===== config.mk =====
export PLATFORM = ihp-sg13g2
export DESIGN_NAME = intdiv_sched
export DESIGN_NICKNAME = d
export VERILOG_FILES = /design/src/rtl/intdiv_sched.sv
export SDC_FILE = /design/constraint.sdc
export NUM_CORES = 1
export LEC_CHECK = 0
export ABC_AREA = 1
export ABC_CLOCK_PERIOD_IN_PS = 1100
export BUFFER_PORTS_ARGS = -buffer_cell sg13g2_buf_2
export CAP_MARGIN = 20
export CORE_MARGIN = 22
export CORE_UTILIZATION = 58
export CTS_BUF_LIST = sg13g2_buf_16
export CTS_CLUSTER_DIAMETER = 150
export DETAILED_ROUTE_END_ITERATION = 8
export MAX_ROUTING_LAYER = Metal4
export PLACE_DENSITY = 0.93
export SLEW_MARGIN = 40
export SYNTH_ARGS = -nofsm -noshare
export SYNTH_HDL_FRONTEND = slang
export SYNTH_SLANG_ARGS = --single-unit

===== constraint.sdc =====
create_clock -name clock -period 1.1 [get_ports clock]
set_input_delay 0.165 -clock clock [delete_from_list [all_inputs] [get_ports clock]]
set_output_delay 0.165 -clock clock [all_outputs]
set_load 0.05 [all_outputs]

===== src/rtl/intdiv_sched.sv =====
// Issue scheduler and in-order result router sharing one fixed-latency signed divider
// between two requesters, with credit-based flow control and divide-by-zero interception.
module intdiv_sched #(
    parameter int N       = 4,
    parameter int LATENCY = 6,
    parameter int DEPTH   = 4
) (
    input  logic         clock,
    input  logic         reset,
    input  logic         a_req_valid,
    output logic         a_req_ready,
    input  logic [N-1:0] a_req_x,
    input  logic [N-1:0] a_req_y,
    input  logic         b_req_valid,
    output logic         b_req_ready,
    input  logic [N-1:0] b_req_x,
    input  logic [N-1:0] b_req_y,
    output logic         a_rsp_valid,
    input  logic         a_rsp_ready,
    output logic [N-1:0] a_rsp_z,
    output logic [N-1:0] a_rsp_r,
    output logic         a_rsp_div0,
    output logic         b_rsp_valid,
    input  logic         b_rsp_ready,
    output logic [N-1:0] b_rsp_z,
    output logic [N-1:0] b_rsp_r,
    output logic         b_rsp_div0,
    output logic [N-1:0] div_x,
    output logic [N-1:0] div_y,
    input  logic [N-1:0] div_z,
    input  logic [N-1:0] div_r,
    output logic         busy
);

    localparam int CW = $clog2(DEPTH + 1);
    localparam int AW = (DEPTH > 1) ? $clog2(DEPTH) : 1;
    localparam logic [CW-1:0] C_ONE   = CW'(1);
    localparam logic [CW-1:0] C_DEPTH = CW'(DEPTH);
    localparam logic [AW-1:0] P_ONE   = AW'(1);
    localparam logic [AW-1:0] P_LAST  = AW'(DEPTH - 1);
    localparam logic [N-1:0]  ONE_N   = N'(1);

    typedef struct packed {
        logic         vld;
        logic         own;
        logic         d0;
        logic [N-1:0] x;
    } tag_t;

    logic         req_valid [2];
    logic [N-1:0] req_x     [2];
    logic [N-1:0] req_y     [2];
    logic         rsp_ready [2];
    logic         rsp_valid [2];
    logic [N-1:0] rsp_z     [2];
    logic [N-1:0] rsp_r     [2];
    logic         rsp_d0    [2];
    logic         elig      [2];

    logic [1:0]   grant;
    logic         prio_q, prio_d;
    logic         issue, issue_d0;
    logic [N-1:0] issue_x, issue_y;
    tag_t         tag_q [LATENCY];
    tag_t         tag_d [LATENCY];
    tag_t         last_tag;
    logic [N-1:0] ret_z, ret_r;

    assign req_valid[0] = a_req_valid;
    assign req_valid[1] = b_req_valid;
    assign req_x[0]     = a_req_x;
    assign req_x[1]     = b_req_x;
    assign req_y[0]     = a_req_y;
    assign req_y[1]     = b_req_y;
    assign rsp_ready[0] = a_rsp_ready;
    assign rsp_ready[1] = b_rsp_ready;

    assign a_req_ready = grant[0];
    assign b_req_ready = grant[1];
    assign a_rsp_valid = rsp_valid[0];
    assign a_rsp_z     = rsp_z[0];
    assign a_rsp_r     = rsp_r[0];
    assign a_rsp_div0  = rsp_d0[0];
    assign b_rsp_valid = rsp_valid[1];
    assign b_rsp_z     = rsp_z[1];
    assign b_rsp_r     = rsp_r[1];
    assign b_rsp_div0  = rsp_d0[1];

    // prio_q = 0 means A wins a tie; it flips only when someone is actually granted.
    always_comb begin
        grant[0] = elig[0] && (!elig[1] || !prio_q);
        grant[1] = elig[1] && (!elig[0] || prio_q);
        issue    = grant[0] || grant[1];
        issue_x  = grant[1] ? req_x[1] : req_x[0];
        issue_y  = grant[1] ? req_y[1] : req_y[0];
        issue_d0 = issue && (issue_y == '0);
        div_x    = issue ? issue_x : '0;
        div_y    = (!issue || issue_d0) ? ONE_N : issue_y;
        prio_d   = grant[0] ? 1'b1 : (grant[1] ? 1'b0 : prio_q);
    end

    always_ff @(posedge clock) begin
        if (reset) begin
            prio_q <= 1'b0;
        end else begin
            prio_q <= prio_d;
        end
    end

    // Tag pipeline mirrors the divider so each result knows its owner and div0 status.
    assign tag_d[0] = {issue, grant[1], issue_d0, issue_x};
    generate
        for (genvar gi = 1; gi < LATENCY; gi++) begin : g_tag
            assign tag_d[gi] = tag_q[gi-1];
        end
    endgenerate

    always_ff @(posedge clock) begin
        if (reset) begin
            for (int i = 0; i < LATENCY; i++) begin
                tag_q[i] <= '0;
            end
        end else begin
            tag_q <= tag_d;
        end
    end

    assign last_tag = tag_q[LATENCY-1];
    assign ret_z    = last_tag.d0 ? '1 : div_z;
    assign ret_r    = last_tag.d0 ? last_tag.x : div_r;

    generate
        for (genvar gi = 0; gi < 2; gi++) begin : g_req
            logic [CW-1:0] cred_q, cred_d, cnt_q, cnt_d;
            logic [AW-1:0] wr_q, wr_d, rd_q, rd_d;
            logic          push, pop;
            logic [N-1:0]  mem_z  [DEPTH];
            logic [N-1:0]  mem_r  [DEPTH];
            logic          mem_d0 [DEPTH];

            assign push         = last_tag.vld && (last_tag.own == 1'(gi));
            assign rsp_valid[gi] = (cnt_q != '0);
            assign pop          = rsp_valid[gi] && rsp_ready[gi];
            assign elig[gi]     = req_valid[gi] && (cred_q < C_DEPTH);
            assign rsp_z[gi]    = rsp_valid[gi] ? mem_z[rd_q] : '0;
            assign rsp_r[gi]    = rsp_valid[gi] ? mem_r[rd_q] : '0;
            assign rsp_d0[gi]   = rsp_valid[gi] ? mem_d0[rd_q] : 1'b0;

            always_comb begin
                cred_d = cred_q;
                if (grant[gi] && !pop) begin
                    cred_d = cred_q + C_ONE;
                end else if (!grant[gi] && pop) begin
                    cred_d = cred_q - C_ONE;
                end
                cnt_d = cnt_q;
                if (push && !pop) begin
                    cnt_d = cnt_q + C_ONE;
                end else if (!push && pop) begin
                    cnt_d = cnt_q - C_ONE;
                end
                wr_d = wr_q;
                if (push) begin
                    wr_d = (wr_q == P_LAST) ? '0 : wr_q + P_ONE;
                end
                rd_d = rd_q;
                if (pop) begin
                    rd_d = (rd_q == P_LAST) ? '0 : rd_q + P_ONE;
                end
            end

            always_ff @(posedge clock) begin
                if (reset) begin
                    cred_q <= '0;
                    cnt_q  <= '0;
                    wr_q   <= '0;
                    rd_q   <= '0;
                end else begin
                    cred_q <= cred_d;
                    cnt_q  <= cnt_d;
                    wr_q   <= wr_d;
                    rd_q   <= rd_d;
                end
            end

            always_ff @(posedge clock) begin
                if (push) begin
                    mem_z[wr_q]  <= ret_z;
                    mem_r[wr_q]  <= ret_r;
                    mem_d0[wr_q] <= last_tag.d0;
                end
            end

            // Credits make a retire into a full, non-popping FIFO impossible.
            a_no_overflow: assert property (@(posedge clock) disable iff (reset)
                !(push && !pop && (cnt_q == C_DEPTH)));
        end
    endgenerate

    always_comb begin
        busy = rsp_valid[0] || rsp_valid[1];
        for (int i = 0; i < LATENCY; i++) begin
            busy = busy || tag_q[i].vld;
        end
    end

endmodule


# After elaboration in Yosys (flattened, before gate mapping)
# Memory sizes are Yosys's and may differ from the RTL's. A register that Yosys moved wholly into a read port is not among the register bits.
# Cells that the tools add are included.
[totals]
regBits = 63
mem_bits_rw = 72
input_bits = 30
out_inout_bits = 31
wordCells = 146
memories = 6
[memory_table]
columns = ["name", "depth", "width", "read_ports", "rd_clocked_by_memory_dff", "wr", "line_no", "source"]
rows = [
  ["g_req[0].mem_r", 4, 4, 1, 1, 1, "138", "logic [N-1:0] mem_r [DEPTH];"],
  ["g_req[0].mem_z", 4, 4, 1, 1, 1, "137", "logic [N-1:0] mem_z [DEPTH];"],
  ["g_req[1].mem_r", 4, 4, 1, 1, 1, "138", ""],
  ["g_req[1].mem_z", 4, 4, 1, 1, 1, "137", ""],
  ["g_req[0].mem_d0", 4, 1, 1, 1, 1, "139", "logic mem_d0 [DEPTH];"],
  ["g_req[1].mem_d0", 4, 1, 1, 1, 1, "139", ""],
]
[op_classes]
add_sub_neg = 12
n_lt_le_gt_ge = 2
n_eq_ne = 4
mux = 42
n_bitwise = 1
reduce_logical = 46
[ops]
columns = ["operator", "n"]
rows = [
  ["4-bit 2-to-1 mux", 10],
  ["2-bit 2-to-1 mux", 16],
  ["3-bit 2-to-1 mux", 8],
  ["1-bit logical AND", 17],
  ["3-bit by 1-bit adder with 3-bit output (second input constant)", 4],
  ["3-bit by 1-bit subtractor with 3-bit output (second input constant)", 4],
  ["1-bit logical OR", 11],
  ["1-bit logical NOT", 10],
  ["2-bit nonzero test", 5],
  ["2-bit by 1-bit adder with 2-bit output (second input constant)", 4],
  ["2-bit == test (second input constant)", 4],
  ["1-bit 2-to-1 mux", 8],
  ["3-bit less-than comparator (second input constant)", 2],
  ["3-bit nonzero test", 2],
  ["4-bit logical NOT", 1],
  ["1-bit inverter", 1],
]

# Longest topological paths before layout
# Gate-level depths: netlist of run 1.
[logic_depth]
ltp_word = 10
ltp_mapped = 11
mapped_depth_nobuf = 11

# Least setup slack after synthesis of run 1
# Ideal clock, no wire load.
[synth_timing]
path_type = "in2out"
startpoint = "input a_req_valid"
endpoint = "output div_y[0]"
t_arrival_ps = 1060
required_time_ps = 935
path_slack_ps = -125
path_stages = 7
path_buffers = 0
cell_sequence = "inv_1 nor2_2 nor2b_2 inv_1 a22oi_1 nand3_1 nand2_1"
[synth_between]
elab_cells_between_ends = 12
cone_classes = "mux: 2; reduce/logical: 10"
[synth_rtl]
columns = ["element", "line_no", "source"]
rows = [
  ["start: declaration", "10", "input logic a_req_valid,"],
  ["1-bit logical AND (*)", "144", "assign elig[gi] = req_valid[gi] && (cred_q < C_DEPTH);"],
  ["1-bit logical AND (*)", "91", "grant[0] = elig[0] && (!elig[1] || !prio_q);"],
  ["net a_req_ready", "11", "output logic a_req_ready,"],
  ["1-bit logical OR (*)", "93", "issue = grant[0] || grant[1];"],
  ["1-bit logical NOT / 1-bit logical AND (equally long branches)", "98, 96", ""],
  ["1-bit logical OR (*)", "98", "div_y = (!issue || issue_d0) ? ONE_N : issue_y;"],
  ["4-bit 2-to-1 mux (*)", "98", ""],
  ["end: declaration", "29", "output logic [N-1:0] div_y,"],
]
# Mark *: on every way through the listed nets, which the timed path passes. The rest lies on a longest branch.

# Worst setup path after layout of run 1
[layout_timing]
startpoint = "register g_req[1].cred_q[2]"
endpoint = "output div_y[0]"
[layout_between]
elab_chain_cells = 9
elab_cells_between_ends = 13
cone_classes = "order compare: 1; mux: 2; reduce/logical: 10"
[layout_lines]
columns = ["element", "line_no", "source"]
rows = [
  ["start: declaration", "134", "logic [CW-1:0] cred_q, cred_d, cnt_q, cnt_d;"],
  ["start signal: assignment", "179", "cred_q <= cred_d;"],
  ["3-bit less-than comparator (*)", "144", ""],
  ["1-bit logical AND (*)", "144", ""],
  ["branches (longest 6 deep; another with 4-bit 2-to-1 mux)", "-", ""],
  ["4-bit 2-to-1 mux (*)", "98", ""],
]
# Every way passes the cells marked *.

==> summary by stage, run 1 <==
Yosys
Of the total synthesized cell area, the portion taken by AND, OR, NAND and NOR gates is 0.158. The share of the synthesized area in compound gates (AO/OA/AOI/OAI) is 0.142. The fraction of synthesized cell area in xor and xnor cells is 0.00255. The total number of yosys warnings is 1.

The cell count after synthesis is 659. In the post-synthesis netlist, the cell with the most instances is sg13g2_dfrbpq_1. For this run, the register share of the synthesized area comes to 0.598. After synthesis, the cell types taking the most area are sg13g2_dfrbpq_1 (60%), sg13g2_o21ai_1 (7.3%), sg13g2_a21oi_1 (6.7%). The number of distinct library cells after synthesis is 29. After synthesis, the largest family of logic cells by area is simple AND/OR/NAND/NOR gates. The commonest register cell after synthesis is sg13g2_dfrbpq_1. The multiplexer share of the synthesized area is 0.0351. A synthesized cell averages 17.3 um^2. Summed over all instances, the cell type with the most area after synthesis is sg13g2_dfrbpq_1. Counting flops and latches in the post-synthesis netlist gives 139. Sorting the synthesized cells by how often they occur yields sg13g2_dfrbpq_1 (139), sg13g2_o21ai_1 (91), sg13g2_a21oi_1 (84). Summing every instance area after synthesis gives 11400 um^2.

The top cell type's share of synthesized area is 0.598.

Placement
The cell area reported after detailed placement is 13400 um^2. Summed over all nets, the half-perimeter wirelength after detailed placement is 15200 um. At the end of routability-driven placement, the weighted congestion stood at 0.680.

Port buffering added 60 buffers. The worst slack after detailed placement is -0.131 ns.

Critical path
The setup path with the least slack is of type reg2out. The required time at the endpoint of the critical path is 0.94 ns. The slowest stage of the critical path is the sg13g2_nand3_1 cell. Along the worst path, the maximum fanout reaches 4. For this run, the slowest stage of the critical path takes 0.19 ns. For the worst setup path, the data arrival time is 1.33 ns. The category of the worst setup path capture point is an output port.

Traced cell by cell, the critical path runs through inv_2, nand2_2, inv_2, nand2_2, buf_8, o21ai_1, nand3_1, nand2_2, buf_8. The most used cell along the critical path is sg13g2_nand2_2. STA classifies the critical path startpoint as a flop.

Power
The leakage dissipation is 313 nW. The net switching component of the power is 6.42 mW. Of the total power, the clock network draws 0.393. The power density over the cells is 1290 nW/um^2. The internal cell power is 16.6 mW. IR analysis of the VDD net gives a maximum drop of 17100 uV. Of the total power, the share spent switching nets is 0.279. The combinational power share is 0.282.

The sequential cell fraction of total power is 0.325.

STA
The worst-margin pin slew is 0.284 ns. The max-slew violation total from the final report is 0. The maximum achievable frequency is 667 MHz. Setup repair after global routing could not meet its margin everywhere.

Setup violations remaining at the end of the flow were counted as 91. Once routing completed, OpenROAD measured the worst setup slack at -0.398 ns. For the final database, setup skew stands at 0.00945 ns. The max-fanout violation count is 1. The tightest slew margin relative to the limit is 0.887.

Dividing the final minimum period by the clock period gives 1.36. Subtracting the final worst setup slack from the clock period gives 1.50 ns. The final hold violation count is 0. The setup TNS after final layout is -9.57 ns.

Final layout
The relative area change from synthesis to final layout is 56.1%. The finished cells cover 17800 um^2. Of the cells placed in the final design, the portion with a size suffix greater than 1 is 0.329.

In the final design database the tool counted 1048 nets. The final cell utilization of the core is 0.935. The number of antenna diodes is 0. After filler insertion, the fill cell instance count of the layout stands at 353.

The flip-flop and latch area is 6830 um^2. The multi-input combinational cell area is 4320 um^2.

Drt
The number of iterations in the first detailed-routing pass is 5. For this block, the initial DRC count from the detailed router was 789. The detail-routed via count per cell is 6.81. The aggregate routed wire length is 40500 um.

The number of antenna-violating nets in the routed design is 0. Dividing the detail-routed wire length by the instance count gives 39.4 um. The via count is 6994. The remaining routing DRC violations is 0.

Clock tree
The count of hold-fix buffers inserted at cts is 0. The TritonCTS clock tree is done. The number of levels the H-tree was split into is 5.

Clock tree synthesis selected as its root buffer the cell sg13g2_buf_16. The later-pin clock latency in the skew report is 0.29 ns. The clock passes through at most 3 buffers. The clock drives 139 sinks. The clock slew seen by the registers of the worst setup and hold paths is 0.02 ns.

The CTS buffer count is 49.

Global route
The total global routing overflow is 0. Entering global routing, the biggest net connects 17 pins. The global-route wire length before repair is 49300 um.

The initial antenna violation count is 0. The via count of the first global-routing pass was 6148. Across every metal layer, demand over resource in global routing totals 0.185.

Die
The tap cell instance count is 0. The effective utilization at floorplan is 0.599. The number of placement rows is 36.

61 I/O pins were placed. After floorplanning, the core was sized to cover 19000 um^2. The die outline width is 184 um.

The height of the die is 184 um. The die area is 33900 um^2.

Run status
The checks that failed: max-fanout violations, negative setup slack. The run finished, with violations left.

Flow run
Max-cap violations in this run came to 0.

Min path
In this run the worst hold path is classified as in2reg.
## power groups by stage
stage	logic, mW	clock network, mW	registers, mW
after floorplan	2.55	0	7.33
after global placement	3.55	0	7.38
after detailed placement	3.63	0	7.39
after CTS	5.40	8.74	7.40
after global routing	6.71	9.23	7.48
final	6.47	9.03	7.47
## per-layer routing
metal,global-route usage,share of wire,wire (um)
Metal5,-,0,0
Metal4,0.0407,0.20,8220
Metal3,0.155,0.33,13300
Metal2,0.369,0.47,19000
## layout make-up
cell class / count / area share
Sequential cell: 139 / 0.385
Clock inverter: 11 / 0.00337
Tie cell: 139 / 0.0568
Multi-Input combinational cell: 416 / 0.243
Timing Repair Buffer: 201 / 0.160
Inverter: 72 / 0.0265
Clock buffer: 49 / 0.125
## registers in the layout, summed over array words and instances, names as in the netlist, named ones only
signal / flops
g_req.rd_q: 4
last_tag: 7
g_req.mem_r: 32
prio_q: 1
g_req.mem_z: 32
g_req.cnt_q: 6
g_req.cred_q: 6
g_req.wr_q: 4
g_req.mem_d0: 8
tag_d: 35
## critical path: cells and delay by family, from the launching register on
family | cells | cell delay, ns
DFF | 1 | 0.18
and+or+nand+nor | 4 | 0.43
buffers and inverters | 4 | 0.27
AOI/OAI and AO/OA | 1 | 0.14
## logic make-up (layout without fill, tap and decap cells)
logic type      count (synthesis)  count (layout)
other cells                     1             139
buf+inv                       103             333
mux                            22              22
flops                         139             139
xor+xnor                        2               2
compound gates                177             177
simple gates                  215             215
## layout by cell type (no fill, tap or decap), drive strengths merged
cell type,instances
mux2,22
a21oi,85
tiehi,139
nor3,12
a22oi,1
o21ai,91
dfrbpq,139
and3,1
inv,83
xor2,1
buf,250
nand2,72
xnor2,1
nor2b,43
nor4,1
nand3,12
nand2b,12
nor2,62
## worst paths after layout
path | from | end | slack (ns) | cells past startpoint
worst min register to register | tag_d[5] | last_tag[5] | 0.26 | 1
worst max register to register | g_req[0].cred_q[2] | g_req[1].cred_q[2] | -0.21 | 12
worst min-delay path | reset | tag_d[25] | 0.08 | 2
worst max-delay path | g_req[1].cred_q[2] | div_y[0] | -0.40 | 9
## through the flow
step / hold WS, ns / total power [mW] / instances
finish: 0.0807 / 23.0 / 1027
detailed placement: 0.250 / 11.0 / 900
global placement: 0.247 / 10.9 / 900
CTS: 0.0806 / 21.5 / 990
floorplan: 0.246 / 9.87 / 797
global route: 0.0664 / 23.4 / 1027
## what timing repair did
| action | CTS | global route |
|---|---|---|
| setup buffers | 30 | 42 |
| setup endpoints to repair | 56 | 96 |
| gates resized for setup | 160 | 114 |
| pin swaps | 46 | 45 |
Note: power is estimated with default switching activity, not from simulation.
==> inputs of run 2 (changes only) <==
--- a/config.mk
+++ b/config.mk
@@ -6,7 +6,7 @@
 export NUM_CORES = 1
 export LEC_CHECK = 0
 export ABC_AREA = 1
-export ABC_CLOCK_PERIOD_IN_PS = 1100
+export ABC_CLOCK_PERIOD_IN_PS = 1450
 export BUFFER_PORTS_ARGS = -buffer_cell sg13g2_buf_2
 export CAP_MARGIN = 20
 export CORE_MARGIN = 22
==> constraint.sdc (replaced) <==
create_clock -name clock -period 1.45 [get_ports clock]
set_input_delay 0.2175 -clock clock [delete_from_list [all_inputs] [get_ports clock]]
set_output_delay 0.2175 -clock clock [all_outputs]
set_load 0.05 [all_outputs]
==> run 2 against run 1 <==
The flow still finishes with violations (max-fanout violations, negative setup slack). Routed wire length down 40%. Critical path type unchanged. Critical endpoint unchanged. Sequential share of layout area up 5.2 points. Register-to-register slack better by 0.28 ns. Die area unchanged. Highest routed layer unchanged. Largest cell class unchanged. Clock power down 27%. Global-route usage down 5.4 points. Non-clock buffer count down 75. Utilization down 11 points. Total power down 34%. Critical path depth unchanged.
==> summary by stage, run 2 (same netlist as run 1, synthesis figures left out) <==
Clock tree
The CTS buffer count is 49 (unchanged). The clock root buffer is sg13g2_buf_16. The number of levels the H-tree was split into came to 5 (unchanged). The later-pin clock latency in the skew report is 0.28 ns (about the same).

The TritonCTS clock tree is done. The clock slew seen by the registers of the worst setup and hold paths is 0.02 ns (about the same). The sink count of the clock tree came to 139 (unchanged). The worst-case clock buffer depth is 3 (unchanged).

Critical path
The required time at the endpoint of the critical path is 1.23 ns (+0.29 ns). The cell with the largest stage delay on the worst path is sg13g2_dfrbpq_2. The maximum fanout count along the critical path was 8 (+4). The total stage count of the critical path came to 9 (unchanged). In this run the worst setup path terminates at div_y[0]. In this run the critical register-to-register path is captured at g_req[1].cred_q[2]. The cell depth of the worst flop-to-flop path came to 16 (+4). The most numerous cell type found on the critical path is sg13g2_nand2_2. The endpoint arrival time on the critical path came to 1.26 ns (-0.07 ns). The worst setup path is captured at an output port. The critical path launch point is g_req[1].cred_q[2].

The top cell family by delay on the critical path is simple AND/OR/NAND/NOR gates. The signal on the critical path passes through inv_2, nand2_2, inv_2, nand2_2, mux2_1, nor2_1, nand3_1, nand2_2, buf_8. The critical path buffer and inverter count is 3 (-1). The register-to-register setup slack is 0.07 ns (+0.28 ns). The largest stage delay on the critical path is 0.18 ns (about the same).

The startpoint of the worst register-to-register path is g_req[1].cred_q[2]. The nature of the critical path startpoint is a flop. The start-to-end type of the worst setup path is reg2out.

STA
The final hold violation count was 0 (unchanged). Setup repair after global routing could not meet its margin everywhere. The setup TNS after final layout is -0.0300 ns (+9.54 ns). The clock skew is 0.00349 ns (-0.00596 ns). The worst-margin pin slew came to 0.315 ns (+0.0311 ns). The shortest period the worst path allows is 1.48 ns. Based on the critical path, the design can be clocked at up to 676 MHz. The tightest slew margin relative to the limit is 0.874 (-0.0124).

The number of endpoints failing setup at the final stage is 1 (-99%). The max-fanout violation count was 1 (unchanged). The max-slew violation total from the final report is 0 (unchanged). The least setup slack across all paths after layout is -0.0300 ns (+0.369 ns). The ratio of final minimum period to clock period is 1.02.

Final layout
The fraction of layout cells with a size suffix above 1 is 0.170 (-0.159). Relative to the synthesized area, the layout overhead comes to 37.0%. The leading cell type in the layout, fill and taps excluded is sg13g2_tiehi. The number of antenna diodes is 0 (unchanged). The final net count is 973 (-7.2%). The number of flip-flops in the largest register is 35 (unchanged). In the layout the commonest cells are sg13g2_tiehi (139), sg13g2_dfrbpq_1 (137), sg13g2_o21ai_1 (91).

Global route
The total global routing overflow was 0 (unchanged). The global-route wire length before repair is 36500 um (-26%). The via count of the first global-routing pass came to 5317 (-14%). The largest net degree at the start of global routing was 17 (unchanged). The initial antenna violation count is 0 (unchanged). The total global-route track usage is 0.131 (-0.0541).

Drt
The number of antenna-violating nets in the routed design was 0 (unchanged). The number of iterations in the first detailed-routing pass came to 5 (unchanged). The routed length per instance is 25.7 um (-35%).

The via count is 5551 (-21%). The remaining routing DRC violations was 0 (unchanged). The aggregate routed wire length came to 24400 um (-40%). The number of violations reported at the end of detailed-routing iteration 0 is 461 (-42%). The detail-routed via count per cell is 5.83 (-14%).

Die
The number of placement rows is 36 (unchanged). The top-level port count is 61 (unchanged). The core area is 19000 um^2 (unchanged). The die area was 33900 um^2 (unchanged). The die outline width came to 184 um (unchanged). The effective utilization at floorplan came to 0.599 (unchanged). The tap cell instance count came to 0 (unchanged).

The height of the die is 184 um (unchanged).

Power
The leakage dissipation came to 369 nW (+18%). The sequential cell fraction of total power is 0.371 (+0.046). The combinational power share is 0.192 (-0.090). The net switching component of the power is 3.82 mW (-41%). The power density over the cells was 970 nW/um^2 (-25%). The fraction of power spent switching nets came to 0.252 (-0.0270). The clock share of power is 0.437 (+0.044).

The internal cell power came to 11.3 mW (-32%). The highest ir drop seen on vdd is 12700 uV (-25%). The total power is 15.1 mW (-34%).

Run status
The run finished, with violations left. The final reports fail on max-fanout violations, negative setup slack.

Placement
The total half-perimeter wirelength after legalization and detailed placement came to 14800 um (-2.9%). The number of port buffers is 60 (unchanged). The routability-driven placement congestion ratio was 0.658 (-3.4%).

Flow run
The number of max-cap violations is 0 (unchanged).

Min path
The worst hold path class is in2reg.
[run 2: area by class of cell]
cell class | instances | area (um^2)
flip-flops and latches | 139 | 6810
fillers | 609 | 3420
repair buffers | 126 | 1200
multi-input cells | 416 | 3870
inverters | 72 | 419
clock buffers | 49 | 2220
clock inverters | 11 | 59.9
tie cells | 139 | 1010
[run 2: worst min-delay path by stage]
stage	from	endpoint	slack [ns]	cells past startpoint
after CTS	reset	tag_d[34]	0.12	2
final	reset	tag_d[34]	0.14	2
after floorplan	tag_d[0]	last_tag[0]	0.25	1
after detailed placement	tag_d[5]	last_tag[5]	0.25	1
after global routing	reset	tag_d[34]	0.13	2
after global placement	tag_d[24]	tag_d[17]	0.25	1
[run 2: timing repair]
item	in CTS	in global routing
setup buffers	12	10
setup endpoints to repair	13	35
resized for setup	13	34
pin swaps	3	6
hold buffers	0	0
[run 2: worst reg2reg max path, delay by kind of cell, from the launching register on]
kind | cells | stage delay, ns
compound gates | 1 | 0.14
buf+inv | 7 | 0.43
flops | 1 | 0.18
simple gates | 8 | 0.49
[run 2: metrics by stage]
step,utilization,hold slack [ns],std cells,setup WS (ns),instance area (um^2)
final,0.820,0.139,952,-0.0300,15600
after global routing,0.820,0.126,952,-0.115,15600
after CTS,0.808,0.123,942,0.000461,15400
after detailed placement,0.681,0.249,870,0.0783,12900
after global placement,0.681,0.248,870,0.136,12900
after floorplan,-,0.246,797,0.120,12400
[run 2: per-layer routing]
layer | routed length, um | up-vias | track usage
Metal1 | - | 2698 | -
Metal2 | 13200 | 2516 | 0.262
Metal3 | 9120 | 337 | 0.128
Metal4 | 2070 | 0 | 0.00387
Metal5 | 0 | - | -
[run 2: power by group through the flow]
stage          clock network, mW  registers [mW]  logic (mW)
2_1_floorplan                  0            5.56        1.81
3_3_place_gp                   0            5.60        2.43
3_5_place_dp                   0            5.61        2.48
4_1_cts                     6.62            5.60        2.64
5_1_grt                     6.81            5.63        3.12
6_report                    6.61            5.60        2.91
